--- config.mk ---
export PLATFORM = ihp-sg13g2
export DESIGN_NAME = led_shift_out
export DESIGN_NICKNAME = d
export VERILOG_FILES = /design/src/rtl/led_pkg.sv /design/src/rtl/led_fifo.sv /design/src/rtl/led_shift_out.sv
export SDC_FILE = /design/constraint.sdc
export NUM_CORES = 1
export LEC_CHECK = 0
export ABC_CLOCK_PERIOD_IN_PS = 2000
export BUFFER_PORTS_ARGS = -buffer_cell sg13g2_buf_2
export CAP_MARGIN = 0
export CORE_MARGIN = 20
export CORE_UTILIZATION = 30
export CTS_BUF_LIST = sg13g2_buf_4
export DETAILED_ROUTE_END_ITERATION = 12
export GPL_ROUTABILITY_DRIVEN = 0
export RECOVER_POWER = 25
export SYNTH_ARGS = -nofsm -noshare
export SYNTH_HDL_FRONTEND = slang
export SYNTH_SLANG_ARGS = --single-unit
--- constraint.sdc ---
create_clock -name clock -period 2 [get_ports clock]
set_clock_uncertainty 0.15 [all_clocks]
set_input_delay 0.4 -clock clock [delete_from_list [all_inputs] [get_ports clock]]
set_output_delay 0.4 -clock clock [all_outputs]
set_load 0.01 [all_outputs]
--- src/rtl/led_pkg.sv ---
// Shared encodings and constants for the sync-paced LED serialiser.
package led_pkg;

  typedef enum logic [1:0] {
    IDLE,
    ARMED,
    DRAIN
  } state_t;

  localparam int SYNC_ANY  = 0;
  localparam int SYNC_RISE = 1;
  localparam int SYNC_FALL = 2;

  localparam int SYNC_STAGES = 2;

endpackage

--- src/rtl/led_fifo.sv ---
// Synchronous FIFO with level output; a write while full is dropped unless a pop frees the slot.
module led_fifo #(
  parameter int WIDTH = 8,
  parameter int DEPTH = 4
) (
  input  logic                       clock,
  input  logic                       reset,
  input  logic                       wr_en,
  input  logic [WIDTH-1:0]           wr_data,
  input  logic                       rd_en,
  output logic [WIDTH-1:0]           rd_data,
  output logic                       full,
  output logic                       empty,
  output logic [$clog2(DEPTH):0]     level
);

  localparam int PW = $clog2(DEPTH);
  localparam int LW = PW + 1;

  logic [WIDTH-1:0] mem [DEPTH];
  logic [PW-1:0]    wr_ptr;
  logic [PW-1:0]    rd_ptr;
  logic             wr_ok;

  assign full    = (level == LW'(DEPTH));
  assign empty   = (level == '0);
  assign wr_ok   = wr_en && (!full || rd_en);
  assign rd_data = mem[rd_ptr];

  always_ff @(posedge clock or posedge reset) begin
    if (reset) begin
      wr_ptr <= '0;
      rd_ptr <= '0;
      level  <= '0;
    end else begin
      if (wr_ok) wr_ptr <= wr_ptr + PW'(1);
      if (rd_en) rd_ptr <= rd_ptr + PW'(1);
      case ({wr_ok, rd_en})
        2'b10:   level <= level + LW'(1);
        2'b01:   level <= level - LW'(1);
        default: level <= level;
      endcase
    end
  end

  always_ff @(posedge clock) begin
    if (wr_ok) mem[wr_ptr] <= wr_data;
  end

endmodule

--- src/rtl/led_shift_out.sv ---
// Serialises FIFO-buffered words onto led_out, one bit per qualified sync event.
module led_shift_out #(
  parameter int DATA_WIDTH = 8,
  parameter int FIFO_DEPTH = 4,
  parameter bit MSB_FIRST  = 1'b1,
  parameter int SYNC_MODE  = 0
) (
  input  logic                          clock,
  input  logic                          reset,
  input  logic                          enable,
  input  logic                          sync,
  input  logic [DATA_WIDTH-1:0]         wr_data,
  input  logic                          wr_en,
  input  logic                          ovf_clr,
  output logic                          led_out,
  output logic                          dma,
  output logic                          busy,
  output logic                          done,
  output logic                          overflow,
  output logic [$clog2(FIFO_DEPTH):0]   fifo_level
);

  import led_pkg::*;

  localparam int CW = $clog2(DATA_WIDTH);
  localparam int LW = $clog2(FIFO_DEPTH) + 1;
  localparam logic [CW-1:0] LAST = CW'(DATA_WIDTH - 1);

  logic [SYNC_STAGES-1:0] sync_pipe;
  logic                   sync_s, sync_prev, sync_evt, edge_ok;
  logic [1:0]             mask_cnt;

  logic                  full, empty, pop;
  logic [DATA_WIDTH-1:0] rd_data;

  state_t                state, state_d;
  logic [DATA_WIDTH-1:0] shreg, shreg_d;
  logic [CW-1:0]         bit_cnt, cnt_d;
  logic                  led_d, busy_d, done_d, cur_bit;
  logic [DATA_WIDTH-1:0] shifted;

  led_fifo #(.WIDTH(DATA_WIDTH), .DEPTH(FIFO_DEPTH)) u_fifo (
    .clock   (clock),
    .reset   (reset),
    .wr_en   (wr_en),
    .wr_data (wr_data),
    .rd_en   (pop),
    .rd_data (rd_data),
    .full    (full),
    .empty   (empty),
    .level   (fifo_level)
  );

  // The edge detector stays masked until the synchroniser has refilled after reset.
  always_ff @(posedge clock or posedge reset) begin
    if (reset) begin
      sync_pipe <= '0;
      sync_prev <= 1'b0;
      mask_cnt  <= '0;
    end else begin
      sync_pipe <= {sync_pipe[SYNC_STAGES-2:0], sync};
      sync_prev <= sync_s;
      if (mask_cnt != 2'd3) mask_cnt <= mask_cnt + 2'd1;
    end
  end

  assign sync_s = sync_pipe[SYNC_STAGES-1];

  always_comb begin
    case (SYNC_MODE)
      SYNC_RISE: edge_ok = sync_s & ~sync_prev;
      SYNC_FALL: edge_ok = ~sync_s & sync_prev;
      default:   edge_ok = sync_s ^ sync_prev;
    endcase
    sync_evt = edge_ok && (mask_cnt == 2'd3);
  end

  always_ff @(posedge clock or posedge reset) begin
    if (reset) begin
      overflow <= 1'b0;
      dma      <= 1'b1;
    end else begin
      if (wr_en && full && !pop) overflow <= 1'b1;
      else if (ovf_clr)          overflow <= 1'b0;
      dma <= (fifo_level != LW'(FIFO_DEPTH));
    end
  end

  assign cur_bit = MSB_FIRST ? shreg[DATA_WIDTH-1] : shreg[0];
  assign shifted = MSB_FIRST ? {shreg[DATA_WIDTH-2:0], 1'b0} : {1'b0, shreg[DATA_WIDTH-1:1]};

  always_ff @(posedge clock or posedge reset) begin
    if (reset) begin
      state   <= IDLE;
      shreg   <= '0;
      bit_cnt <= '0;
      led_out <= 1'b0;
      busy    <= 1'b0;
      done    <= 1'b0;
    end else begin
      state   <= state_d;
      shreg   <= shreg_d;
      bit_cnt <= cnt_d;
      led_out <= led_d;
      busy    <= busy_d;
      done    <= done_d;
    end
  end

  always_comb begin
    state_d = state;
    shreg_d = shreg;
    cnt_d   = bit_cnt;
    led_d   = led_out;
    busy_d  = busy;
    done_d  = 1'b0;
    pop     = 1'b0;
    case (state)
      IDLE: begin
        if (enable && !empty) begin
          pop     = 1'b1;
          shreg_d = rd_data;
          cnt_d   = '0;
          busy_d  = 1'b1;
          state_d = ARMED;
        end
      end
      ARMED: begin
        if (sync_evt) begin
          led_d   = cur_bit;
          shreg_d = shifted;
          cnt_d   = bit_cnt + CW'(1);
          // Last bit: chain straight into the next word so the stream has no gap.
          if (bit_cnt == LAST) begin
            cnt_d = '0;
            if (enable && !empty) begin
              pop     = 1'b1;
              shreg_d = rd_data;
            end else begin
              state_d = DRAIN;
            end
          end
        end
      end
      DRAIN: begin
        if (sync_evt) begin
          state_d = IDLE;
          busy_d  = 1'b0;
          done_d  = 1'b1;
        end
      end
      default: state_d = IDLE;
    endcase
  end

endmodule

# == After elaboration in Yosys (flattened, before gate mapping) ==
# Memories as Yosys holds them, arrays and structs flattened.
# Cells that the tools add are included.
# word_totals
register_bits,30
ramBits,32
out_inout_bits,8
mem_count,1
# memory_table
name,words,word_bits,rd,rd_clocked_by_memory_dff,wr,line,text
u_fifo.mem,4,8,1,0,1,led_fifo.sv:20,logic [WIDTH-1:0] mem [DEPTH];
# op_classes
add_sub_neg,6
eq_ne,14
muxes,29
bitwise,1
reduce_logical,19
# ops
operator,n
$mux 8,4
$pmux 8 s2,1
$ne 2x2->1 const B,6
$pmux 3 s2,2
$mux 1,11
$mux 2,5
$mux 3,3
$reduce_bool 2->1,4
$add 2x1->2 const B,3
$add 3x1->3 const B,2
$eq 2x2->1 const B,3
$eq 3x3->1 const B,2
$pmux 2 s3,1
$reduce_and 3->1,2
$logic_and 1x1->1,5
$reduce_and 5->1,1
$eq 2x1->1 const B,2
$pmux 1 s2,2
$logic_not 1->1,3
$logic_not 3->1,1
$ne 3x3->1 const B,1
$sub 3x1->3 const B,1
$logic_not 2->1,1
$reduce_and 2->1,1
2 further kinds,2

# == Logic depth before layout (Yosys ltp) ==
# Gate-level depths: netlist of run 1.
# depth
ltp_word,11
depth_mapped,6
mapped_depth_nobuf,5

# == By module ==
# Synthesis of run 1 repeated with hierarchy kept, for this count alone.
# hier_totals
cells_unflattened,205
area_unflattened_um2,5123.8
# modules_own_cells
module,n_inst,cells_each,area_per_inst_um2,seq_area_each_um2
led_fifo,1,117,3227.8,1910.6
led_shift_out,1,88,1896.0,1126.7

# == Least setup slack after synthesis of run 1 ==
# No wires, ideal clock.
# synth_path
path_kind,input to register
startpoint,in enable
endpoint,mem u_fifo.mem[0][0]
arrival_ns,1.284
slack_ns,0.444
path_stages,5
n_path_buf,0
cell_sequence,nor2b_1 > and4_1 > nor3_2 > nor4_2 > mux2_1
# synth_via
elab_chain_cells,9
# synth_lines
element,line,text
from (decl),led_shift_out.sv:10,"input logic enable,"
$logic_and 1x1->1 *,"led_shift_out.sv:120, led_shift_out.sv:136",
$mux 1 *,"led_shift_out.sv:120, led_shift_out.sv:136",
$mux 1,led_shift_out.sv:134,if (bit_cnt == LAST) begin
$mux 1,led_shift_out.sv:129,if (sync_evt) begin
$pmux 1 s2 *,led_shift_out.sv:118,case (state)
$logic_or 1x1->1 *,led_fifo.sv:27,assign wr_ok = wr_en && (!full || rd_en);
$logic_and 1x1->1 *,led_fifo.sv:27,
$mux 1 *,led_fifo.sv:47,if (wr_ok) mem[wr_ptr] <= wr_data;
$mux 1 (not written as such) *,led_fifo.sv:47,
to (decl),led_fifo.sv:20,
# Mark *: on every way between the ends. The rest lies on a longest branch, timed or not.

# == Final worst setup path of run 1 ==
# layout_path
startpoint,reg sync_pipe[1]
endpoint,reg u_fifo.level[2]
# layout_via
elab_chain_cells,8
word_cells_on_any_way,10
cone_classes,eq/ne: 2; mux: 3; bitwise: 1; reduce/logical: 4
# layout_lines
element,line,text
from (decl),led_shift_out.sv:29,logic [SYNC_STAGES-1:0] sync_pipe;
from (signal assigned),led_shift_out.sv:61,"sync_pipe <= {sync_pipe[SYNC_STAGES-2:0], sync};"
$xor 1x1->1 *,led_shift_out.sv:73,default: edge_ok = sync_s ^ sync_prev;
$logic_and 1x1->1 *,led_shift_out.sv:75,sync_evt = edge_ok && (mask_cnt == 2'd3);
$mux 1 *,led_shift_out.sv:129,
$pmux 1 s2 *,led_shift_out.sv:118,
$logic_or 1x1->1,led_fifo.sv:27,
$logic_and 1x1->1,led_fifo.sv:27,
$eq 2x1->1 or $eq 2x2->1 (tied branches),led_fifo.sv:38,"case ({wr_ok, rd_en})"
$pmux 3 s2 or $reduce_bool 2->1 (tied branches),--,
to (signal assigned),led_fifo.sv:39,2'b10: level <= level + LW'(1);
to (signal assigned),led_fifo.sv:40,2'b01: level <= level - LW'(1);
to (signal assigned),led_fifo.sv:41,default: level <= level;
to (decl),led_fifo.sv:14,output logic [$clog2(DEPTH):0] level
# Marks and branches as above.
# A chain may end at the register's enable or synchronous reset.

==> key figures, run 1 <==
Timing
  • Max Fclk: 0.688 GHz
  • Max-fanout violation count: 1
  • Worst slew pin tran: 0.365 ns
  • Hold Fails Final Rpt: 0
  • Slew headroom: 0.854
  • Setup Total Neg Slack: 0 ns
  • RSZ-0062 raised after global routing: false
  • Final setup fails: 0
  • Post-layout min period: 1.45 ns
  • Fin Hold WS: 0.0489 ns
  • Max Slew Vio Count: 0
  • Tcrit/Tclk final: 0.727

Global route
  • Initial antenna violation count: 0
  • GRT Util Overall: 0.0366
  • Grt total ovfl: 0
  • Vias in the first global route: 1811
  • Largest net degree at the start of global routing: 17
  • First-pass GRT wire length: 11.4 mm

Clock network
  • Worst-Skew Late Latency: 0.28 ns
  • H-tree depth: 4
  • CTS root buffer: buf_4
  • Resized cells post-CTS: 0
  • CTS tree: done
  • Post-CTS Setup Inserts: 0
  • Total CTS buffers: 17
  • Clock transition at the registers of the reported paths: 0.04 ns
  • Clk buf depth: 2
  • CTS hold repair buffers: 0
  • CTS Sinks: 62

Logic synthesis
  • Post-synth top flop: dfrbpq_1
  • Synth unique cells: 30
  • Register bit total from synthesis: 62
  • Ys Warns: 1
  • Cell area after synthesis: 0.00507 sq mm
  • Synthesized area per cell: 24.4 sq um
  • Sequential area share after synthesis: 0.599
  • Post-Syn Instances: 208

Routing
  • Via/cell ratio: 5.86
  • # DRC: 0
  • Post-Route WL: 7.19 mm
  • Via Count: 1689
  • DR iter-0 viols: 54
  • DR pass1 iterations: 6
  • ANT nets after route: 0
  • WL/cell: 25.0 microns

Critical path
  • Critical Path Source Type: flop
  • Slowest stage cell, crit path: a21oi_1
  • Worst-path cell chain: xor2_1 > nand3_1 > a21oi_1 > mux2_1 > xnor2_1
  • R2R cell count: 5
  • CP arrival: 1.47 ns
  • CP required: 2.01 ns
  • CP max FO: 8
  • Critical path's largest stage delay: 0.33 ns
  • WP buf/inv: 0
  • Crit. path cell count: 5
  • Worst Setup End Kind: flop
  • Flop2flop setup slack: 0.55 ns
  • Worst Setup Path Type: flop to flop
  • FF-to-FF Start: sync_pipe[1]
  • Top delay family on crit path: compound AO/OA/AOI/OAI gates
  • Worst R2R End: u_fifo.level[2]

Final layout
  • Antenna diodes: 0
  • Ratio of cells with drive above 1 in the final layout: 0.174
  • P&R area growth vs syn: 14.7%
  • Non-Filler Cell Area, Final: 0.00582 sq mm
  • Post-layout nets: 302

Worst hold path
  • Worst hold-check path type: flop to flop
  • HP Start: sync_pipe[0]
  • Hold depth: 0
  • WHS Endpoint: sync_pipe[1]

Placement
  • Placed instance area: 0.00556 sq mm
  • Port buffer count: 21
  • HPWL Detailed: 5.20 mm

Floorplanning
  • Die Y: 170 microns
  • Starting density of the core: 0.314
  • Die ar.: 0.0289 sq mm
  • Core area: 0.0162 sq mm
  • Rows: 33
  • Die width: 170 microns
  • Well Taps: 0
  • # IOs: 22

Power and ir drop
  • Cell Pwr Density: 757 mW/mm^2
  • Pleak: 680 nW
  • Worst VDD drop: 7450 uV

Flow run
  • Max Cap Viol: 0

Status
  • Status: finished with violations
  • Failing checks: max-fanout violations
## registers in the layout (all words and copies together) (netlist names)
| register | count |
|---|---|
| u_fifo.wr_ptr | 2 |
| u_fifo.rd_ptr | 2 |
| u_fifo.level | 3 |
| bit_cnt | 3 |
| led_out | 1 |
| done | 1 |
| sync_pipe | 2 |
| dma | 1 |
| u_fifo.mem | 32 |
| busy | 1 |
| state | 2 |
| shreg | 8 |
| overflow | 1 |
| sync_prev | 1 |
| mask_cnt | 2 |
## cell type report
type	instances	area [sq um]
multi-input combinational	129	1930
tie	32	232
inverter	11	61.7
fill	987	10300
clock inverter	2	10.9
clock buffer	17	247
timing repair buffer	35	301
sequential	62	3040
## report_power, final
part	internal (mW)	total [mW]	switching [mW]
registers	2.40	2.61	0.213
clock network	0.311	0.591	0.280
logic	0.749	1.20	0.452
total	3.46	4.41	0.945
## per-layer routing
metal	wire length, microns	track usage	share of wire
Metal2	3810	0.0862	0.53
Metal3	3320	0.0626	0.46
Metal4	60	0	0.0083
Metal5	0	0	0
## logic make-up (layout without fill, tap and decap cells)
logic type                count (synthesis)  count (layout)  synth area share
other                                     1              32           0.00143
and+or+nand+nor                          48              48            0.0955
xor gates and xnor gates                  7               7            0.0200
buffers and inverters                    16              65            0.0197
muxes                                    56              56             0.232
AOI/OAI and AO/OA                        18              18            0.0332
DFF                                      62              62             0.599
## synthesized netlist by cell type, types with 2 or more instances
cell type / number / area, sq um
nand2b_1: 4 / 36.3
nor3_2: 4 / 65.3
xnor2_1: 4 / 58.1
nor2_1: 4 / 29.0
buf_1: 4 / 29.0
nand2_1: 12 / 87.1
o21ai_1: 10 / 90.7
nand3b_1: 2 / 25.4
inv_1: 10 / 54.4
nor4_2: 2 / 43.5
a21oi_1: 6 / 54.4
nor2b_1: 4 / 36.3
mux4_1: 8 / 305
nand3_1: 6 / 54.4
nor3_1: 3 / 27.2
mux2_1: 48 / 871
xor2_1: 3 / 43.5
dfrbpq_1: 62 / 3040
## placed cells by master (no fill, tap or decap)
cell,count
or2_1,1
buf_1,9
a21oi_1,6
nor4_2,2
xnor2_1,4
nand4_1,1
nand2_1,12
o21ai_1,10
nand2b_1,4
a21o_1,1
nand3b_1,2
mux2_1,48
buf_2,26
a22oi_1,1
and3_1,1
xor2_1,3
and4_1,1
inv_1,12
and2_1,1
nand3_1,6
inv_2,1
tiehi,32
nor3_1,3
nor2_1,4
nor3_2,4
dfrbpq_1,62
buf_4,17
mux4_1,8
nor4_1,1
or3_1,1
nor2b_1,4
## how the worst max path moves through the flow
stage                  endpoint    startpoint
6_report        u_fifo.level[2]  sync_pipe[1]
5_1_grt         u_fifo.level[2]  sync_pipe[1]
4_1_cts         u_fifo.level[2]  sync_pipe[1]
3_5_place_dp   u_fifo.mem[0][0]        enable
3_3_place_gp   u_fifo.mem[2][4]        enable
2_1_floorplan  u_fifo.mem[0][0]        enable
## metrics by stage
| step | util | cells | power, mW | worst slack [ns] |
|---|---|---|---|---|
| after floorplan | - | 239 | 3.56 | 0.444 |
| after global placement | 0.344 | 269 | 3.83 | 0.388 |
| after detailed placement | 0.344 | 269 | 3.86 | 0.361 |
| after CTS | 0.360 | 288 | 4.45 | 0.541 |
| after global routing | 0.360 | 288 | 4.62 | 0.390 |
| final | 0.360 | 288 | 4.41 | 0.546 |
Power figures use the tool's default switching activity.
==> inputs of run 2 (changes only) <==
ABC_CLOCK_PERIOD_IN_PS = 1300   (was 2000)
clock period = 1.3 ns   (was 2 ns; I/O delays follow)
==> key figures, run 2 (synthesized netlist as in run 1, its figures left out) <==
Status
  • Status: finished with violations
  • Failing checks: max-fanout violations, negative setup slack

Final layout
  • Most common cell after layout, fill and taps aside: dfrbpq_1
  • Final Util: 0.388
  • Max reg flops: 32
  • Regs by FF count: u_fifo.mem (32), shreg (8)
  • Top reg by flops: u_fifo.mem
  • Post-layout nets: 331
  • Antenna diodes: 0
  • Fill count: 996
  • P&R area growth vs syn: 23.6%
  • Non-Filler Cell Area, Final: 0.00627 sq mm
  • Ratio of cells with drive above 1 in the final layout: 0.203
  • Most frequent cells in the layout: dfrbpq_1 (60), mux2_1 (48), tiehi (32)

Timing
  • Post-layout min period: 1.31 ns
  • Hold Fails Final Rpt: 0
  • Final setup fails: 5
  • Tcrit/Tclk final: 1.01
  • Worst slew pin tran: 0.222 ns
  • Max Slew Vio Count: 0
  • Max Fclk: 0.764 GHz
  • Final WS setup: -0.00831 ns
  • Max-fanout violation count: 1
  • RSZ-0062 raised after global routing: true
  • Fin Hold WS: 0.0126 ns
  • Slew headroom: 0.911

Clock network
  • Clock transition at the registers of the reported paths: 0.04 ns
  • Worst-Skew Late Latency: 0.28 ns
  • CTS tree: done
  • Total CTS buffers: 17
  • Clk buf depth: 2
  • CTS root buffer: buf_4
  • H-tree depth: 4
  • CTS Sinks: 62

Critical path
  • CP required: 1.32 ns
  • Worst-path cell chain: xor2_1 > and4_1 > nor3_2 > nor3_2 > buf_8 > mux2_1
  • CP max FO: 7
  • Critical path's largest stage delay: 0.20 ns
  • CP arrival: 1.33 ns
  • Cell mode on critical path: nor3_2
  • Slowest stage cell, crit path: and4_1
  • Critical Path Source Type: flop
  • Worst Setup Path Type: flop to flop
  • Worst Setup End Kind: flop

Floorplanning
  • Die Y: 170 microns
  • Die ar.: 0.0289 sq mm
  • Core area: 0.0162 sq mm
  • Well Taps: 0
  • Die width: 170 microns
  • Rows: 33
  • Starting density of the core: 0.314
  • # IOs: 22

Power and ir drop
  • Sw Ratio: 0.218
  • Reg power frac: 0.561
  • Pleak: 653 nW
  • Part of the power in the clock network: 0.137
  • Switching pwr: 1.56 mW
  • Cell Pwr Density: 1140 mW/mm^2
  • Combinational share of power: 0.302
  • Internal power: 5.59 mW
  • Worst VDD drop: 9010 uV

Routing
  • ANT nets after route: 0
  • # DRC: 0
  • DR pass1 iterations: 4
  • Post-Route WL: 7.59 mm
  • Via Count: 1758
  • Metal2 Wirelength: 4.37 mm
  • Metal3 WL: 3.19 mm
  • Via/cell ratio: 5.33
  • WL/cell: 23.0 microns
  • Wire length on Metal4: 21 microns
  • DR iter-0 viols: 77

Flow run
  • Max Cap Viol: 0

Global route
  • First-pass GRT wire length: 12.0 mm
  • Initial antenna violation count: 0
  • Grt total ovfl: 0
  • Largest net degree at the start of global routing: 17
  • Vias in the first global route: 1882
  • GRT Util Overall: 0.0385

Worst hold path
  • Worst hold-check path type: input port to flop

Placement
  • Placed instance area: 0.00589 sq mm
  • HPWL Detailed: 5.45 mm
  • Port buffer count: 21
## run 2: through the flow
step / power, mW / setup TNS [ns] / std cells / setup WS, ns
2_1_floorplan: 5.48 / -2.18 / 239 / -0.115
3_3_place_gp: 6.14 / -2.58 / 292 / -0.102
3_5_place_dp: 6.17 / -2.83 / 292 / -0.114
4_1_cts: 7.20 / -0.357 / 326 / -0.0407
5_1_grt: 7.51 / -1.98 / 330 / -0.0887
6_report: 7.15 / -0.0148 / 330 / -0.00831
## run 2: repair_timing
action	CTS	global route
setup buffers	1	6
pin swaps	1	9
endpoints found under the setup margin	27	46
resized for setup	2	6
gates cloned	0	0
hold endpoints to repair	1	0
hold buffers	1	0
## run 2: worst paths after layout
path / start / to / slack [ns] / depth (start not counted)
max in group asynchronous: reset / bit_cnt[2] / 0.47 / 4
worst min-delay path: ovf_clr / overflow / 0.01 / 3
worst min register to register: sync_pipe[0] / sync_pipe[1] / 0.05 / 0
worst max register to register: sync_pipe[1] / u_fifo.mem[3][2] / -0.008 / 6
min in group asynchronous: reset / shreg[7] / 0.14 / 2
worst max-delay path: sync_pipe[1] / u_fifo.mem[3][2] / -0.008 / 6
## run 2: power groups by stage
stage          Combinational, mW  Clock [mW]  Sequential, mW
2_1_floorplan               1.52           0            3.96
3_3_place_gp                2.10           0            4.03
3_5_place_dp                2.13           0            4.05
4_1_cts                     2.16        1.01            4.03
5_1_grt                     2.33        1.10            4.08
6_report                    2.16       0.981            4.01
## run 2: layout make-up
class,count,area (sq um),area share
sequential,62,3040,0.485
multi-input combinational,129,1950,0.310
timing repair buffer,64,664,0.106
clock buffer,17,247,0.0393
tie,32,232,0.0370
clock inverter,15,81.6,0.0130
inverter,11,61.7,0.00983
## run 2: worst max-delay path, delay by kind of cell (launching register included)
family | cells | cell delay, ns
xor gates and xnor gates | 1 | 0.13
buffers and inverters | 1 | 0.13
DFF | 1 | 0.19
and+or+nand+nor | 3 | 0.43
muxes | 1 | 0.16
## run 2: routing by layer
layer	vias to the layer above	share of wire	global-route usage
Metal1	1004	-	-
Metal2	748	0.58	0.0984
Metal3	6	0.42	0.0601
Metal4	0	0.0028	0
Metal5	-	0	0
==> inputs of run 3 (changes only) <==
ABC_CLOCK_PERIOD_IN_PS = 1000   (was 1300)
clock period = 1 ns   (was 1.3 ns; I/O delays follow)
==> key figures, run 3 (synthesized netlist as in run 1, its figures left out) <==
Floorplanning
  • Starting density of the core: 0.314
  • Well Taps: 0
  • Core area: 0.0162 sq mm
  • Die ar.: 0.0289 sq mm
  • # IOs: 22
  • Die width: 170 microns
  • Die Y: 170 microns
  • Rows: 33

Timing
  • Slew headroom: 0.913
  • Worst slew pin tran: 0.217 ns
  • Max Fclk: 0.753 GHz
  • Max-fanout violation count: 1
  • Post-layout min period: 1.33 ns
  • Max Slew Vio Count: 0
  • Tcrit/Tclk final: 1.33
  • Final WS setup: -0.328 ns
  • Final setup fails: 56
  • Hold Fails Final Rpt: 0
  • RSZ-0062 raised after global routing: true

Final layout
  • Ratio of cells with drive above 1 in the final layout: 0.214
  • Non-Filler Cell Area, Final: 0.00669 sq mm
  • Most frequent cells in the layout: dfrbpq_1 (56), mux2_1 (48), buf_1 (45)
  • Regs by FF count: u_fifo.mem (32), shreg (8)
  • Fill count: 963
  • Most common cell after layout, fill and taps aside: dfrbpq_1
  • Max reg flops: 32
  • Top reg by flops: u_fifo.mem
  • Post-layout nets: 364
  • Antenna diodes: 0
  • Final Util: 0.414
  • P&R area growth vs syn: 31.9%
  • Non-Filler Instances: 359

Global route
  • Largest net degree at the start of global routing: 17
  • First-pass GRT wire length: 13.4 mm
  • Initial antenna violation count: 0
  • Vias in the first global route: 2112
  • GRT Util Overall: 0.0420
  • Grt total ovfl: 0

Critical path
  • Worst Setup Path Type: flop to flop
  • Worst Setup End Kind: flop
  • Flop2flop setup slack: -0.33 ns
  • Crit. path cell count: 6
  • Top delay family on crit path: simple AND/OR/NAND/NOR gates
  • R2R cell count: 6
  • Critical path's largest stage delay: 0.19 ns
  • Critical Path Source Type: flop
  • CP max FO: 8
  • Slowest stage cell, crit path: dfrbpq_1
  • Worst-path cell chain: and3_1 > and4_1 > nor3_2 > nor4_2 > buf_8 > mux2_1
  • CP required: 1.01 ns
  • WP buf/inv: 1
  • CP arrival: 1.34 ns

Routing
  • DR iter-0 viols: 36
  • Metal3 WL: 3.56 mm
  • Post-Route WL: 8.15 mm
  • Metal2 Wirelength: 4.55 mm
  • Wire length on Metal4: 39 microns
  • WL/cell: 22.7 microns
  • # DRC: 0
  • DR pass1 iterations: 4
  • Via/cell ratio: 5.26
  • ANT nets after route: 0
  • Via Count: 1889

Placement
  • Port buffer count: 21
  • Placed instance area: 0.00605 sq mm
  • Pre-CTS WS: -0.387 ns
  • Number of placed instances with taps included: 313
  • HPWL Detailed: 5.77 mm

Power and ir drop
  • Cell Pwr Density: 1460 mW/mm^2
  • Pleak: 637 nW
  • Worst VDD drop: 45100 uV

Clock network
  • Worst-Skew Late Latency: 0.28 ns
  • Total CTS buffers: 17
  • H-tree depth: 4
  • CTS root buffer: buf_4
  • Clk buf depth: 2
  • CTS tree: done
  • CTS Sinks: 62
  • Clock transition at the registers of the reported paths: 0.04 ns

Status
  • Failing checks: max-fanout violations, negative setup slack
  • Status: finished with violations

Worst hold path
  • Worst hold-check path type: flop to flop
  • Hold depth: 0

Flow run
  • Max Cap Viol: 0
run 3: changes by cell type in the layout (fill, tap and decap cells not counted), moves of 2 or more:
cell and change:
buf_2 -2, inv_1 -4, dlygate4sd3_1 +9, dfrbpq_1 -4, dfrbpq_2 +4, buf_8 +7
buf_1 +20
run 3: path summary, 6_finish.rpt:
path,start,to
min in group asynchronous,reset,led_out
worst min-delay path,sync_pipe[0],sync_pipe[1]
max in group asynchronous,reset,u_fifo.wr_ptr[0]
worst max-delay path,bit_cnt[2],u_fifo.mem[1][5]
worst max register to register,bit_cnt[2],u_fifo.mem[1][5]
worst min register to register,sync_pipe[0],sync_pipe[1]
run 3: metrics by stage:
| step | TNS [ns] | power, mW | hold WS, ns |
|---|---|---|---|
| 2_1_floorplan | -13.39 | 7.17 | 0.0336 |
| 3_3_place_gp | -14.01 | 8.15 | 0.0377 |
| 3_5_place_dp | -16.08 | 8.23 | 0.0374 |
| 4_1_cts | -15.38 | 9.78 | -0.0264 |
| 5_1_grt | -18.56 | 10.2 | 0.0564 |
| 6_report | -14.12 | 9.74 | 0.0482 |
run 3: routing by layer:
layer | global-route usage | share of wire
Metal2 | 0.104 | 0.56
Metal3 | 0.0681 | 0.44
Metal4 | 0 | 0.0048
Metal5 | 0 | 0
run 3: cell type report:
type / instances / area, sq um / share of cell area
timing repair buffer: 97 / 1090 / 0.163
clock inverter: 11 / 59.9 / 0.00895
inverter: 11 / 61.7 / 0.00922
clock buffer: 17 / 247 / 0.0369
tie: 32 / 232 / 0.0347
sequential: 62 / 3050 / 0.455
multi-input combinational: 129 / 1960 / 0.292
run 3: what timing repair did:
item                                    4_1_cts  5_1_grt
hold endpoints to repair                     34        4
setup buffers                                 3        7
endpoints found under the setup margin       58       59
pin swaps                                     4        2
resized for setup                            13        3
hold buffers                                  9        1
run 3: power by group:
part / internal (mW) / switching, mW
registers: 4.82 / 0.381
logic: 2.12 / 1.16
clock network: 0.650 / 0.603
total: 7.60 / 2.15
